--- src/rtl/ei_tdp_ram_port_master.sv ---
// Initiator for one TDP RAM port: valid/ready commands in, registered RAM port out, in-order read data via a credit-guarded FIFO.
// Burst support (cmd_len, BURST state) is compiled in only when EI_TDP_RAM_MST_BURST_EN is defined.
module ei_tdp_ram_port_master #(
    parameter int DATA_WIDTH = 8,
    parameter int ADDR_WIDTH = 10,
    parameter int RSP_DEPTH  = 4,
    parameter int LEN_WIDTH  = 4
) (
    input  logic                  clk,
    input  logic                  resetn,
    input  logic                  cmd_valid,
    output logic                  cmd_ready,
    input  logic                  cmd_we,
    input  logic [ADDR_WIDTH-1:0] cmd_addr,
    input  logic [DATA_WIDTH-1:0] cmd_wdata,
`ifdef EI_TDP_RAM_MST_BURST_EN
    input  logic [LEN_WIDTH-1:0]  cmd_len,
`endif
    output logic                  rsp_valid,
    input  logic                  rsp_ready,
    output logic [DATA_WIDTH-1:0] rsp_data,
    output logic [ADDR_WIDTH-1:0] mem_addr,
    output logic [DATA_WIDTH-1:0] mem_data,
    output logic                  mem_we,
    output logic                  mem_re,
    input  logic [DATA_WIDTH-1:0] mem_q,
    output logic                  busy
);

    localparam int PW = (RSP_DEPTH > 1) ? $clog2(RSP_DEPTH) : 1;
    localparam int CW = PW + 1;
    localparam logic [CW-1:0] DEPTH_C = CW'(RSP_DEPTH);

    logic                  run_r;
    logic                  inflight_r;
    logic [DATA_WIDTH-1:0] fifo_mem_r [RSP_DEPTH];
    logic [PW-1:0]         wr_ptr_r;
    logic [PW-1:0]         rd_ptr_r;
    logic [CW-1:0]         fifo_count_r;
    logic                  credit_ok_s;
    logic                  push_s;
    logic                  pop_s;
    logic                  burst_active_s;
    logic                  issue_we_s;
    logic                  issue_re_s;
    logic [ADDR_WIDTH-1:0] issue_addr_s;
    logic [DATA_WIDTH-1:0] issue_data_s;

    // A read may issue only if a FIFO slot remains after every read already on its way.
    assign credit_ok_s = (fifo_count_r + CW'(mem_re) + CW'(inflight_r)) < DEPTH_C;

`ifdef EI_TDP_RAM_MST_BURST_EN
    typedef enum logic {IDLE = 1'b0, BURST = 1'b1} state_t;

    state_t                state_r;
    state_t                state_s;
    logic [ADDR_WIDTH-1:0] burst_addr_r;
    logic [LEN_WIDTH-1:0]  beats_left_r;
    logic                  burst_we_r;
    logic [DATA_WIDTH-1:0] burst_data_r;

    // State register and saved context of the burst in progress
    always_ff @(posedge clk or negedge resetn) begin
        if (!resetn) begin
            state_r      <= IDLE;
            burst_addr_r <= '0;
            beats_left_r <= '0;
            burst_we_r   <= 1'b0;
            burst_data_r <= '0;
        end else begin
            state_r <= state_s;
            if (state_r == IDLE && cmd_valid && cmd_ready) begin
                burst_addr_r <= cmd_addr + ADDR_WIDTH'(1);
                beats_left_r <= cmd_len;
                burst_we_r   <= cmd_we;
                burst_data_r <= cmd_wdata;
            end else if (state_r == BURST && (issue_we_s || issue_re_s)) begin
                burst_addr_r <= burst_addr_r + ADDR_WIDTH'(1);
                beats_left_r <= beats_left_r - LEN_WIDTH'(1);
            end
        end
    end

    // Next state and beat selection; burst reads wait for credit, burst writes never do
    always_comb begin
        state_s      = state_r;
        cmd_ready    = 1'b0;
        issue_we_s   = 1'b0;
        issue_re_s   = 1'b0;
        issue_addr_s = cmd_addr;
        issue_data_s = cmd_wdata;
        case (state_r)
            IDLE: begin
                cmd_ready = run_r && credit_ok_s;
                if (cmd_valid && cmd_ready) begin
                    issue_we_s = cmd_we;
                    issue_re_s = !cmd_we;
                    if (cmd_len != '0) begin
                        state_s = BURST;
                    end else begin
                        state_s = IDLE;
                    end
                end else begin
                    state_s = IDLE;
                end
            end
            BURST: begin
                issue_addr_s = burst_addr_r;
                issue_data_s = burst_data_r;
                if (burst_we_r || credit_ok_s) begin
                    issue_we_s = burst_we_r;
                    issue_re_s = !burst_we_r;
                    if (beats_left_r == LEN_WIDTH'(1)) begin
                        state_s = IDLE;
                    end else begin
                        state_s = BURST;
                    end
                end else begin
                    state_s = BURST;
                end
            end
            default: state_s = IDLE;
        endcase
    end

    assign burst_active_s = (state_r == BURST);
`else
    // Every accepted command is exactly one RAM beat
    always_comb begin
        cmd_ready    = run_r && credit_ok_s;
        issue_addr_s = cmd_addr;
        issue_data_s = cmd_wdata;
        if (cmd_valid && cmd_ready) begin
            issue_we_s = cmd_we;
            issue_re_s = !cmd_we;
        end else begin
            issue_we_s = 1'b0;
            issue_re_s = 1'b0;
        end
    end

    assign burst_active_s = 1'b0;
`endif

    // RAM port registers; addr/data hold between beats, the read tag follows mem_re by one cycle
    always_ff @(posedge clk or negedge resetn) begin
        if (!resetn) begin
            run_r      <= 1'b0;
            mem_addr   <= '0;
            mem_data   <= '0;
            mem_we     <= 1'b0;
            mem_re     <= 1'b0;
            inflight_r <= 1'b0;
        end else begin
            run_r      <= 1'b1;
            mem_we     <= issue_we_s;
            mem_re     <= issue_re_s;
            inflight_r <= mem_re;
            if (issue_we_s || issue_re_s) begin
                mem_addr <= issue_addr_s;
            end
            if (issue_we_s) begin
                mem_data <= issue_data_s;
            end
        end
    end

    assign push_s = inflight_r;
    assign pop_s  = rsp_valid && rsp_ready;

    // Response FIFO pointers and occupancy
    always_ff @(posedge clk or negedge resetn) begin
        if (!resetn) begin
            wr_ptr_r     <= '0;
            rd_ptr_r     <= '0;
            fifo_count_r <= '0;
        end else begin
            if (push_s) begin
                wr_ptr_r <= wr_ptr_r + PW'(1);
            end
            if (pop_s) begin
                rd_ptr_r <= rd_ptr_r + PW'(1);
            end
            case ({push_s, pop_s})
                2'b10:   fifo_count_r <= fifo_count_r + CW'(1);
                2'b01:   fifo_count_r <= fifo_count_r - CW'(1);
                default: fifo_count_r <= fifo_count_r;
            endcase
        end
    end

    // Response storage; entries are only observed after being pushed
    always_ff @(posedge clk) begin
        if (push_s) begin
            fifo_mem_r[wr_ptr_r] <= mem_q;
        end
    end

    assign rsp_valid = (fifo_count_r != '0);
    assign rsp_data  = rsp_valid ? fifo_mem_r[rd_ptr_r] : '0;
    assign busy      = burst_active_s || mem_re || inflight_r || rsp_valid;

endmodule

--- config.mk ---
export PLATFORM = ihp-sg13g2
export DESIGN_NAME = ei_tdp_ram_port_master
export DESIGN_NICKNAME = d
export VERILOG_FILES = /design/src/rtl/ei_tdp_ram_port_master.sv
export SDC_FILE = /design/constraint.sdc
export NUM_CORES = 1
export LEC_CHECK = 0
export BUFFER_PORTS_ARGS = -buffer_cell sg13g2_buf_2
export CORE_UTILIZATION = 54
export DETAILED_ROUTE_END_ITERATION = 8
export HOLD_SLACK_MARGIN = 0.05
export PLACE_DENSITY = 0.81
export SLEW_MARGIN = 30
export SYNTH_ARGS = -nofsm -noshare
export SYNTH_HDL_FRONTEND = slang
export SYNTH_SLANG_ARGS = --single-unit
--- constraint.sdc ---
create_clock -name clk -period 1.39 [get_ports clk]
set_input_delay 0.139 -clock clk [delete_from_list [all_inputs] [get_ports clk]]
set_output_delay 0.139 -clock clk [all_outputs]
set_load 0.005 [all_outputs]
## Yosys cells after proc, flatten, opt, wreduce, memory -nomap -nowiden

Memories as Yosys holds them, arrays and structs flattened.
Cells that the tools add are included.

- Register bits: 29
- RAM bits: 32
- Input port bits: 31
- Output and inout port bits: 31
- Memories kept: 1

- Add/sub/neg operators: 6
- Order comparisons: 1
- Equality and inequality tests: 2
- Multiplexer cells: 6
- Reductions and logical operators: 9

Memory list:

| name | depth | width | rd ports | clocked after memory_dff | wr ports | RTL line | text |
|---|---|---|---|---|---|---|---|
| fifo_mem_r | 4 | 8 | 1 | 0 | 1 | 36 | `logic [DATA_WIDTH-1:0] fifo_mem_r [RSP_DEPTH];` |

Operators by type and width:

| operator | count |
|---|---|
| $mux W8 | 1 |
| $add A3 B1 Y3 | 2 |
| $pmux W3 S2 | 1 |
| $add A2 B1 Y2 const B | 2 |
| $mux W1 | 4 |
| $add A3 B1 Y3 const B | 1 |
| $logic_and A1 B1 Y1 | 3 |
| $logic_or A1 B1 Y1 | 3 |
| $lt A3 B3 Y1 const B | 1 |
| $reduce_bool A3 Y1 | 1 |
| $sub A3 B1 Y3 const B | 1 |
| $eq A2 B1 Y1 const B | 1 |
| $eq A2 B2 Y1 const B | 1 |
| $reduce_bool A2 Y1 | 1 |
| $logic_not A1 Y1 | 1 |

## Longest topological paths before layout

Gate-level depths: netlist (run 1).

- Depth after elaboration: 7
- Gate-level depth with buffers: 6
- Mapped depth without buffers: 4

## Least setup slack after synthesis (run 1)

No wires, ideal clock.

- Path kind: reg2reg
- Start point: register inflight_r
- End point: register mem_addr[0]
- Setup time: 0.118 ns
- Arrival time: 0.896 ns
- Data required time: 1.272 ns
- Slack: 0.376 ns
- Cell stages (with the launch flop): 7
- Path buffers: 2
- Clock period less this slack: 1.014 ns
- Cells stage by stage: dfrbpq_1 -> buf_16 -> o21ai_1 -> a21oi_2 -> mux2_2 -> buf_8 -> mux2_1

- Cells in the longest elaborated chain, start to end: 6

RTL lines:

| element | RTL line | text |
|---|---|---|
| from (decl) | 35 | `logic inflight_r;` |
| from (signal assigned) | 158 | `inflight_r <= mem_re;` |
| $add A3 B1 Y3 * | 50 | `assign credit_ok_s = (fifo_count_r + CW'(mem_re) + CW'(inflight_r)) < DEPTH_C;` |
| $lt A3 B3 Y1 * | 50 |  |
| $logic_and A1 B1 Y1 * | 130 | `cmd_ready = run_r && credit_ok_s;` |
| $logic_and A1 B1 Y1 * | 133 | `if (cmd_valid && cmd_ready) begin` |
| $mux W1 | 133 |  |
| $logic_or A1 B1 Y1 * | 159 | `if (issue_we_s \|\| issue_re_s) begin` |
| to (signal assigned) | 160 | `mem_addr <= issue_addr_s;` |
| to (decl) | 22 | `output logic [ADDR_WIDTH-1:0] mem_addr,` |

Every way passes the cells marked *; elsewhere a longest branch is shown, timed or not.
A chain may end at the register's enable or synchronous reset.

## Worst setup path after layout (run 1)

- Start point: register fifo_count_r[2]
- End point: output rsp_data[1]

- Cells in the longest elaborated chain, start to end: 2

RTL lines:

| element | RTL line | text |
|---|---|---|
| from (decl) | 39 | `logic [CW-1:0] fifo_count_r;` |
| from (signal assigned) | 185 | `2'b10: fifo_count_r <= fifo_count_r + CW'(1);` |
| from (signal assigned) | 186 | `2'b01: fifo_count_r <= fifo_count_r - CW'(1);` |
| from (signal assigned) | 187 | `default: fifo_count_r <= fifo_count_r;` |
| $reduce_bool A3 Y1 | 199 | `assign rsp_valid = (fifo_count_r != '0);` |
| $mux W8 | 200 | `assign rsp_data = rsp_valid ? fifo_mem_r[rd_ptr_r] : '0;` |
| to (decl) | 21 | `output logic [DATA_WIDTH-1:0] rsp_data,` |

Every way passes these cells.

==> results.py, run 1 <==
metrics = {
    "cts": {
        "cts.htree.levels": 4,
        "cts_buffer_depth": 2,
        "clkLatencyLatePin_ns": 0.33,
        "cts_tree": "built",
        "numCtsBuffers": 17,
        "clk_pin_slew_ns": 0.03,
        "cts_root_buffer": "buf_4",
        "clock-sinks": 61,
    },
    "synthesis": {
        "ys_types": 30,
        "synth_xor_area_share_pct": 2.070,
        "yosysSeqAreaShare_pct": 60.89,
        "synth_top_area_share_pct": 60.89,
        "synthCells": 180,
        "yosys.area_share.simple_pct": 6.063,
        "syn-mean-instance-area_um2": 27.27,
        "synth-warning-count": 1,
        "synthTopCellsByCount": "dfrbpq_1 (61), mux2_1 (50), and2_1 (9)",
        "ys.flop_type": "dfrbpq_1",
        "synth_most_common_cell": "dfrbpq_1",
        "synth_compound_area_share_pct": 1.331,
        "ys_ff_latch": 61,
        "synth_comb_area_leader": "multiplexers",
        "synth.area.mux_share_pct": 25.91,
        "synth_top_area_cell": "dfrbpq_1",
        "mappedNetlistArea_mm2": 0.004908,
        "ys_top_cells_by_area": "dfrbpq_1 (61%), mux2_1 (18%), mux4_1 (6.2%)",
    },
    "layout": {
        "area_growth_pct": 33.05,
        "nets": 356,
        "multi_input_area_mm2": 0.001738,
        "seqCellArea_mm2": 0.002988,
        "fin_area_mm2": 0.006530,
        "drive_gt1_share_pct": 27.30,
        "post_layout_nonfiller_instances": 326,
        "diodes": 0,
        "fill_cells": 317,
    },
    "power": {
        "power_switching_mw": 1.235,
        "peakVddDrop_uv": 5326,
        "power_frac_clock_pct": 21.1,
        "finalPower_mw": 6.383,
        "power_leakage_nw": 193.3,
        "power_frac_seq_pct": 56.0,
        "combPwrFrac_pct": 22.9,
        "power.density_mw_per_mm2": 977.5,
        "p_sw_share_pct": 19.35,
        "p_int_mw": 5.148,
    },
    "drt": {
        "drtAntennaViolNets": 0,
        "route.metal4.wl_um": 27,
        "drt_pass1_iterations": 4,
        "dr_total_vias": 1763,
        "routed_wl_um": 8415,
        "wl_metal3_um": 3579,
        "viasPerCell": 5.408,
        "first_iter_violations": 112,
        "drc_errors": 0,
        "wl_metal2_um": 4808,
        "avgRoutedWirePerCell_um": 25.81,
    },
    "sta": {
        "post-route-period-util_pct": 93.25,
        "drv_fanout": 1,
        "max_slew.worst_pin.slew_ns": 0.5578,
        "fmax_ghz": 0.7715,
        "skew_ns": 0.002348,
        "rsz0062_at_grt": "no",
        "final-setup-viol-count": 0,
        "finalCriticalPeriod_ns": 1.296,
        "hold_viol": 0,
        "maxSlewViolCount": 0,
        "tns_ns": 0,
        "max-slew-margin-rel_pct": 77.75,
    },
    "placed_design": {
        "placed_cells": 277,
        "dp_hpwl_um": 5705,
        "port-buffer-count": 61,
        "placed_cell_area_mm2": 0.005637,
        "routabilityCongestion": 0.5051,
    },
    "floorplanning": {
        "initial_core_util_pct": 56.92,
        "row_count": 24,
        "die_x_um": 130.3,
        "die_area_mm2": 0.01699,
        "die_h_um": 130.3,
        "fp.coreArea_mm2": 0.008622,
        "pin_count": 62,
        "nWellTaps": 0,
    },
    "worst_setup_path": {
        "critPathLaunchType": "flip-flop",
        "path_max_fanout": 7,
        "critical_path_class": "flip-flop to output port",
        "end_kind": "output port",
        "crit_arrival_ns": 1.16,
        "required_ns": 1.25,
    },
    "global_route": {
        "gr-total-overflow": 0,
        "grt_max_degree": 17,
        "antenna_found_initial": 0,
        "grt_pass1_wl_um": 13030,
        "grt_use_total_pct": 7.173,
        "grt_pass1_vias": 1980,
    },
    "status": {
        "outcome": "finished with violations",
        "violations": "fanout limit",
    },
    "worst_hold_path": {
        "hold_path_class": "input port to flip-flop",
    },
    "run": {
        "drv_cap": 0,
    },
}
per-layer routing:
layer	GRT usage (%)	part of all wire, %
Metal5	0	0
Metal2	18.44	57
Metal3	11.17	43
Metal4	0	0.32
sequential cells by signal, indices dropped and copies added (netlist names):
register,cells
fifo_count_r,3
fifo_mem_r,32
inflight_r,1
mem_addr,10
mem_data,8
mem_re,1
mem_we,1
rd_ptr_r,2
run_r,1
wr_ptr_r,2
power by group through the flow:
| stage | Clock, mW | Combinational, mW | Sequential, mW |
|---|---|---|---|
| 2_1_floorplan | 0 | 1.02 | 3.47 |
| 3_3_place_gp | 0 | 1.38 | 3.58 |
| 3_5_place_dp | 0 | 1.40 | 3.60 |
| 4_1_cts | 1.37 | 1.47 | 3.58 |
| 5_1_grt | 1.45 | 1.60 | 3.63 |
| 6_report | 1.35 | 1.46 | 3.57 |
cell families after synthesis:
logic type                after synthesis
muxes                                  61
other                                   1
buffers and inverters                  13
AOI/OAI and AO/OA                       6
xor gates and xnor gates                7
and+or+nand+nor                        31
DFF                                    61
final timing paths:
check | startpoint | endpoint | cells past startpoint | slack [ns]
setup / recovery | fifo_count_r[2] | rsp_data[1] | 5 | 0.09
hold / removal | cmd_valid | mem_data[2] | 4 | 0.18
setup reg to reg | inflight_r | mem_data[0] | 5 | 0.19
hold reg to reg | mem_re | inflight_r | 0 | 0.25
max in group asynchronous | resetn | wr_ptr_r[1] | 3 | 0.66
min in group asynchronous | resetn | mem_addr[1] | 2 | 0.43
timing repair:
item | CTS | global route
endpoints found under the hold margin | 56 | 0
endpoints found under the setup margin | 5 | 8
hold buffers | 29 | 0
setup buffers | 0 | 0
resized for setup | 1 | 3
final cells by class:
type,instances,share of cell area (%)
Timing Repair Buffer,104,17.45
Clock buffer,17,6.002
Multi-Input combinational cell,105,26.62
Tie cell,33,3.668
Inverter,3,0.2501
Clock inverter,3,0.2501
Sequential cell,61,45.76
worst max-delay path, stage by stage, from the launching register on:
cell and delay (ns):
dfrbpq_1 0.21, buf_1 0.12, or3_2 0.23, buf_4 0.12, and2_1 0.08, buf_2 0.08
layout by cell type, fill, tap and decap left out:
cell	netlist	layout
buf_2	1	63
dfrbpq_1	61	61
mux2_1	50	50
tiehi	1	33
dlygate4sd3_1	0	29
buf_8	2	16
buf_1	4	11
and2_1	9	9
mux4_1	8	8
inv_1	3	6
nand2_1	5	5
xnor2_1	5	5
nand3_1	4	4
nor2b_1	3	3
mux2_2	3	3
a21oi_1	3	3
or3_2	1	2
nor2_1	2	2
xor2_1	2	2
buf_4	2	2
o21ai_1	1	1
a21oi_2	1	1
nand4_1	1	1
nand3b_1	1	1
a221oi_1	1	1
nor2_2	1	1
nor3_2	1	1
and4_1	1	1
nor3_1	1	1
per-stage QoR:
step                hold slack [ns]  utilization, %  worst slack [ns]
floorplan                    0.1949               -            0.3763
global placement             0.2418           65.38            0.2681
detailed placement           0.2487           65.38            0.2181
CTS                          0.1660           75.63           0.02977
global route                 0.1767           75.74          0.009594
finish                       0.1773           75.74           0.09383
No activity file was read; power rests on OpenSTA's default activity.
==> run 2, diff against run 1 <==
- ABC_AREA: not set -> 1
==> results.py, run 2 <==
metrics = {
    "status": {
        "outcome": "finished with violations",
        "violations": "fanout limit",
    },
    "sta": {
        "post-route-period-util_pct": 91.38,
        "finalCriticalPeriod_ns": 1.270,
        "max_slew.worst_pin.slew_ns": 0.2603,
        "tns_ns": 0,
        "hold_viol": 0,
        "max-slew-margin-rel_pct": 89.62,
        "fmax_ghz": 0.7873,
        "drv_fanout": 1,
        "final-setup-viol-count": 0,
        "maxSlewViolCount": 0,
        "skew_ns": 0.003178,
        "rsz0062_at_grt": "no",
    },
    "drt": {
        "drc_errors": 0,
        "avgRoutedWirePerCell_um": 21.43,
        "drtAntennaViolNets": 0,
        "drt_pass1_iterations": 4,
        "highest_layer": "Metal5",
        "routed_wl_um": 9817,
        "first_iter_violations": 141,
        "dr_total_vias": 2442,
        "viasPerCell": 5.332,
        "route.metal4.wl_um": 365,
        "wl_metal3_um": 3623,
        "wl_metal2_um": 5813,
    },
    "synthesis": {
        "syn-mean-instance-area_um2": 16.41,
        "synthCells": 308,
        "synth_top_area_share_pct": 59.12,
        "synth-warning-count": 1,
        "synth_most_common_cell": "nand2_1",
        "synthTopCellsByCount": "nand2_1 (64), dfrbpq_1 (61), o21ai_1 (50)",
        "ys.flop_type": "dfrbpq_1",
        "yosysSeqAreaShare_pct": 59.12,
        "ys_types": 20,
        "ys_ff_latch": 61,
        "synth_top_area_cell": "dfrbpq_1",
        "mappedNetlistArea_mm2": 0.005055,
        "ys_top_cells_by_area": "dfrbpq_1 (59%), nand2_1 (9.2%), o21ai_1 (9.0%)",
    },
    "cts": {
        "cts_root_buffer": "buf_4",
        "clkLatencyLatePin_ns": 0.32,
        "cts_setup_buffers": 0,
        "clk_pin_slew_ns": 0.03,
        "numCtsBuffers": 17,
        "clock-sinks": 61,
        "cts_buffer_depth": 2,
        "cts_tree": "built",
        "cts.htree.levels": 4,
    },
    "power": {
        "power_leakage_nw": 201.3,
        "p_int_mw": 5.167,
        "p_sw_share_pct": 24.52,
        "peakVddDrop_uv": 8724,
        "power_switching_mw": 1.678,
        "power_frac_seq_pct": 54.7,
        "power_frac_clock_pct": 19.9,
        "combPwrFrac_pct": 25.5,
        "power.density_mw_per_mm2": 1025,
    },
    "layout": {
        "final_common_cell": "buf_2",
        "post_layout_nonfiller_instances": 458,
        "reg_top3": "fifo_mem_r x32, mem_addr x10, mem_data x8",
        "area_growth_pct": 32.16,
        "drive_gt1_share_pct": 19.87,
        "final_util_pct": 73.27,
        "nets": 488,
        "largest_reg_flops": 32,
        "max_flop_register": "fifo_mem_r",
        "diodes": 0,
        "layout_common_cells": "buf_2 (65), nand2_1 (64), dfrbpq_1 (60)",
    },
    "worst_setup_path": {
        "ff2ff_setup_slack_ns": 0.23,
        "r2r_cells": 9,
        "worstPathCellList": "nor2_1 > nand2_1 > inv_1 > buf_4 > a21oi_1 > buf_2",
        "crit_arrival_ns": 1.13,
        "critical_path_class": "flip-flop to output port",
        "required_ns": 1.25,
        "r2r_start": "fifo_count_r[0]",
        "startpoint": "fifo_count_r[0]",
        "critPathLaunchType": "flip-flop",
        "rr_endpoint": "mem_addr[5]",
        "worstSetupEndpoint": "rsp_data[6]",
        "crit_slowest_cell": "dfrbpq_1",
        "end_kind": "output port",
        "path_max_fanout": 8,
        "cpPeakStageDelay_ns": 0.22,
    },
    "placed_design": {
        "dp_hpwl_um": 6809,
        "routabilityCongestion": 0.5038,
        "port-buffer-count": 61,
        "placed_cells": 414,
    },
    "floorplanning": {
        "initial_core_util_pct": 55.44,
        "fp.coreArea_mm2": 0.009117,
        "die_area_mm2": 0.01736,
        "die_x_um": 131.8,
        "die_h_um": 131.8,
        "pin_count": 62,
        "row_count": 25,
        "nWellTaps": 0,
    },
    "global_route": {
        "antenna_found_initial": 0,
        "grt_use_total_pct": 8.129,
        "grt_pass1_vias": 2480,
        "gr-total-overflow": 0,
        "grt_max_degree": 17,
        "grt_pass1_wl_um": 15620,
    },
    "run": {
        "drv_cap": 0,
    },
    "worst_hold_path": {
        "hold_path_class": "input port to flip-flop",
    },
}
[run 2: changes by cell type in the layout (fill, tap and decap cells not counted), sizes merged, moves of 16 or more]
cell	delta
nand2	+62
a21oi	+16
nand2b	+17
o21ai	+49
inv	+35
mux2	-53
nand3	+16
[run 2: timing repair]
item                       4_1_cts  5_1_grt
setup endpoints to repair        4        8
hold buffers                    23        1
hold endpoints to repair        29        3
resized for setup                1        5
[run 2: cells by family after synthesis]
family	Yosys count	synth area share, %
simple gates	115	18.41
buf+inv	54	7.825
flops	61	59.12
compound gates	71	12.78
other cells	1	0.1436
xor+xnor	6	1.723
[run 2: layout make-up]
class | instances | area (µm²)
fill | 409 | 2437
timing repair buffer | 114 | 1170
clock inverter | 3 | 16.33
multi-input combinational | 192 | 1664
clock buffer | 17 | 391.9
inverter | 38 | 208.7
tie | 33 | 239.5
sequential | 61 | 2990
[run 2: power by group through the flow]
stage / clock network [mW] / logic [mW] / registers [mW]
5_1_grt: 1.46 / 1.97 / 3.81
3_3_place_gp: 0 / 1.60 / 3.73
6_report: 1.36 / 1.74 / 3.74
4_1_cts: 1.37 / 1.73 / 3.74
2_1_floorplan: 0 / 1.01 / 3.68
3_5_place_dp: 0 / 1.67 / 3.75
[run 2: worst max-delay path, delay by kind of cell, from the launching register on]
family                 cells  cell delay, ns
buffers and inverters      3            0.32
flip-flops                 1            0.22
AO/OA/AOI/OAI              1            0.05
AND/OR/NAND/NOR            2            0.22
[run 2: stage by stage]
stage	total power, mW	worst slack (ns)	cell area (µm²)	hold WS (ns)
floorplan	4.695	0.4754	5287	0.2282
global placement	5.335	0.3067	5866	0.2251
detailed placement	5.415	0.2487	5866	0.2285
CTS	6.835	0.01413	6652	0.05179
global route	7.229	0.01116	6681	0.05170
finish	6.845	0.1198	6681	0.06143
[run 2: worst min path at each step]
stage	startpoint	to	slack, ns	depth (start not counted)
after detailed placement	mem_re	inflight_r	0.23	0
final	mem_q[4]	fifo_mem_r[1][4]	0.06	3
after global placement	mem_re	inflight_r	0.23	0
after floorplan	mem_re	inflight_r	0.23	0
after CTS	mem_q[1]	fifo_mem_r[3][1]	0.05	3
after global routing	mem_q[7]	fifo_mem_r[0][7]	0.05	3
[run 2: metal layers]
| layer | track usage, % | vias to the layer above |
|---|---|---|
| Metal5 | 0 | - |
| Metal2 | 22.36 | 1083 |
| Metal1 | - | 1300 |
| Metal3 | 11.18 | 55 |
| Metal4 | 0.4879 | 4 |
==> run 3, diff against run 2 <==
- BUFFER_PORTS_ARGS: -buffer_cell sg13g2_buf_2 -> not set
- CORE_UTILIZATION: 54 -> 61
- DONT_BUFFER_PORTS: not set -> 1
==> results.py, run 3 (synthesis results as in run 2) <==
metrics = {
    "sta": {
        "skew_ns": 0.007513,
        "drv_fanout": 1,
        "hold_viol": 0,
        "finalCriticalPeriod_ns": 1.360,
        "max-slew-margin-rel_pct": 89.90,
        "fmax_ghz": 0.7352,
        "max_slew.worst_pin.slew_ns": 0.2531,
        "final-setup-viol-count": 0,
        "post-route-period-util_pct": 97.85,
        "rsz0062_at_grt": "yes",
        "maxSlewViolCount": 0,
    },
    "placed_design": {
        "port-buffer-count": 0,
        "routabilityCongestion": 0.5267,
        "placed_cell_area_mm2": 0.005265,
        "dp_hpwl_um": 6329,
    },
    "cts": {
        "clkLatencyLatePin_ns": 0.33,
        "cts_tree": "built",
        "cts.htree.levels": 4,
        "numCtsBuffers": 17,
        "cts_root_buffer": "buf_4",
        "cts_buffer_depth": 2,
        "clock-sinks": 61,
        "clk_pin_slew_ns": 0.03,
    },
    "drt": {
        "wl_metal3_um": 3957,
        "wl_metal2_um": 5901,
        "routed_wl_um": 10530,
        "viasPerCell": 5.806,
        "drt_pass1_iterations": 4,
        "drtAntennaViolNets": 0,
        "route.metal4.wl_um": 672,
        "drc_errors": 0,
        "dr_total_vias": 2369,
        "first_iter_violations": 114,
        "avgRoutedWirePerCell_um": 25.81,
    },
    "worst_hold_path": {
        "hold_depth": 4,
        "hold_path_class": "input port to flip-flop",
    },
    "layout": {
        "diodes": 0,
        "nets": 438,
        "max_flop_register": "fifo_mem_r",
        "layout_common_cells": "nand2_1 (64), dfrbpq_1 (59), o21ai_1 (50)",
        "fin_area_mm2": 0.006272,
        "largest_reg_flops": 32,
        "drive_gt1_share_pct": 7.108,
        "reg_top3": "fifo_mem_r x32, mem_addr x10, mem_data x8",
        "final_common_cell": "nand2_1",
        "area_growth_pct": 24.08,
    },
    "power": {
        "finalPower_mw": 6.590,
        "peakVddDrop_uv": 9302,
        "power_leakage_nw": 151.9,
        "power.density_mw_per_mm2": 1051,
    },
    "floorplanning": {
        "initial_core_util_pct": 64.09,
        "pin_count": 62,
        "row_count": 23,
        "die_x_um": 126.0,
        "die_area_mm2": 0.01588,
        "die_h_um": 126.0,
        "fp.coreArea_mm2": 0.007887,
        "nWellTaps": 0,
    },
    "global_route": {
        "grt_use_total_pct": 8.897,
        "grt_pass1_wl_um": 15390,
        "grt_pass1_vias": 2398,
        "antenna_found_initial": 0,
        "gr-total-overflow": 0,
        "grt_max_degree": 30,
    },
    "worst_setup_path": {
        "required_ns": 1.58,
        "r2r_cells": 8,
        "path_max_fanout": 6,
        "ff2ff_setup_slack_ns": 0.03,
        "critPathLaunchType": "flip-flop",
        "end_kind": "flip-flop",
        "critical_path_class": "flip-flop to flip-flop",
        "crit_arrival_ns": 1.55,
    },
    "status": {
        "outcome": "finished with violations",
        "violations": "fanout limit",
    },
    "run": {
        "drv_cap": 0,
    },
}
==> run 3: worst max-delay path: stages (launching register included) <==
cell,delay [ns]
dfrbpq_2,0.21
inv_1,0.06
nand2_1,0.08
nand3_1,0.07
nand2_2,0.06
nor3_2,0.22
nand2_1,0.08
dlygate4sd3_1,0.39
o21ai_1,0.05
==> run 3: timing repair <==
| action | in CTS | in global routing |
|---|---|---|
| hold buffers | 32 | 0 |
| gates resized for setup | 0 | 6 |
| setup buffers | 0 | 4 |
| setup endpoints to repair | 0 | 13 |
| endpoints found under the hold margin | 82 | 0 |
==> run 3: area by class of cell <==
type | count | area, µm²
sequential | 61 | 2992
clock buffer | 17 | 391.9
fill | 302 | 1615
timing repair buffer | 64 | 760.2
inverter | 38 | 208.7
clock inverter | 3 | 16.33
tie | 33 | 239.5
multi-input combinational | 192 | 1664
==> run 3: stage by stage <==
step	instances	util [%]	hold slack, ns	setup WS, ns	setup TNS (ns)
global route	408	79.53	0.2044	-0.05757	-0.1404
floorplan	340	-	0.2282	0.4754	0
CTS	399	78.56	0.06163	0.03182	0
global placement	347	66.76	0.1964	0.2994	0
finish	408	79.53	0.1858	0.02983	0
detailed placement	347	66.76	0.1968	0.2224	0
==> run 3: report_power, final <==
| group | switching [mW] | total (mW) | internal [mW] |
|---|---|---|---|
| Sequential | 0.344 | 3.80 | 3.46 |
| Clock | 0.508 | 1.38 | 0.871 |
| Combinational | 0.823 | 1.41 | 0.585 |
| Total | 1.67 | 6.59 | 4.91 |
==> run 3: path summary, 6_finish.rpt <==
path                                 startpoint           to
worst max-delay path            fifo_count_r[0]  mem_addr[7]
worst min-delay path                  cmd_valid  mem_addr[7]
worst max register to register  fifo_count_r[0]  mem_addr[7]
worst min register to register           mem_re   inflight_r
max in group asynchronous                resetn        run_r
min in group asynchronous                resetn  mem_addr[8]
==> run 3: metal layers <==
layer / share of wire, % / GRT usage (%)
Metal5: 0 / 0
Metal4: 6.4 / 0
Metal3: 38 / 13.18
Metal2: 56 / 23.71
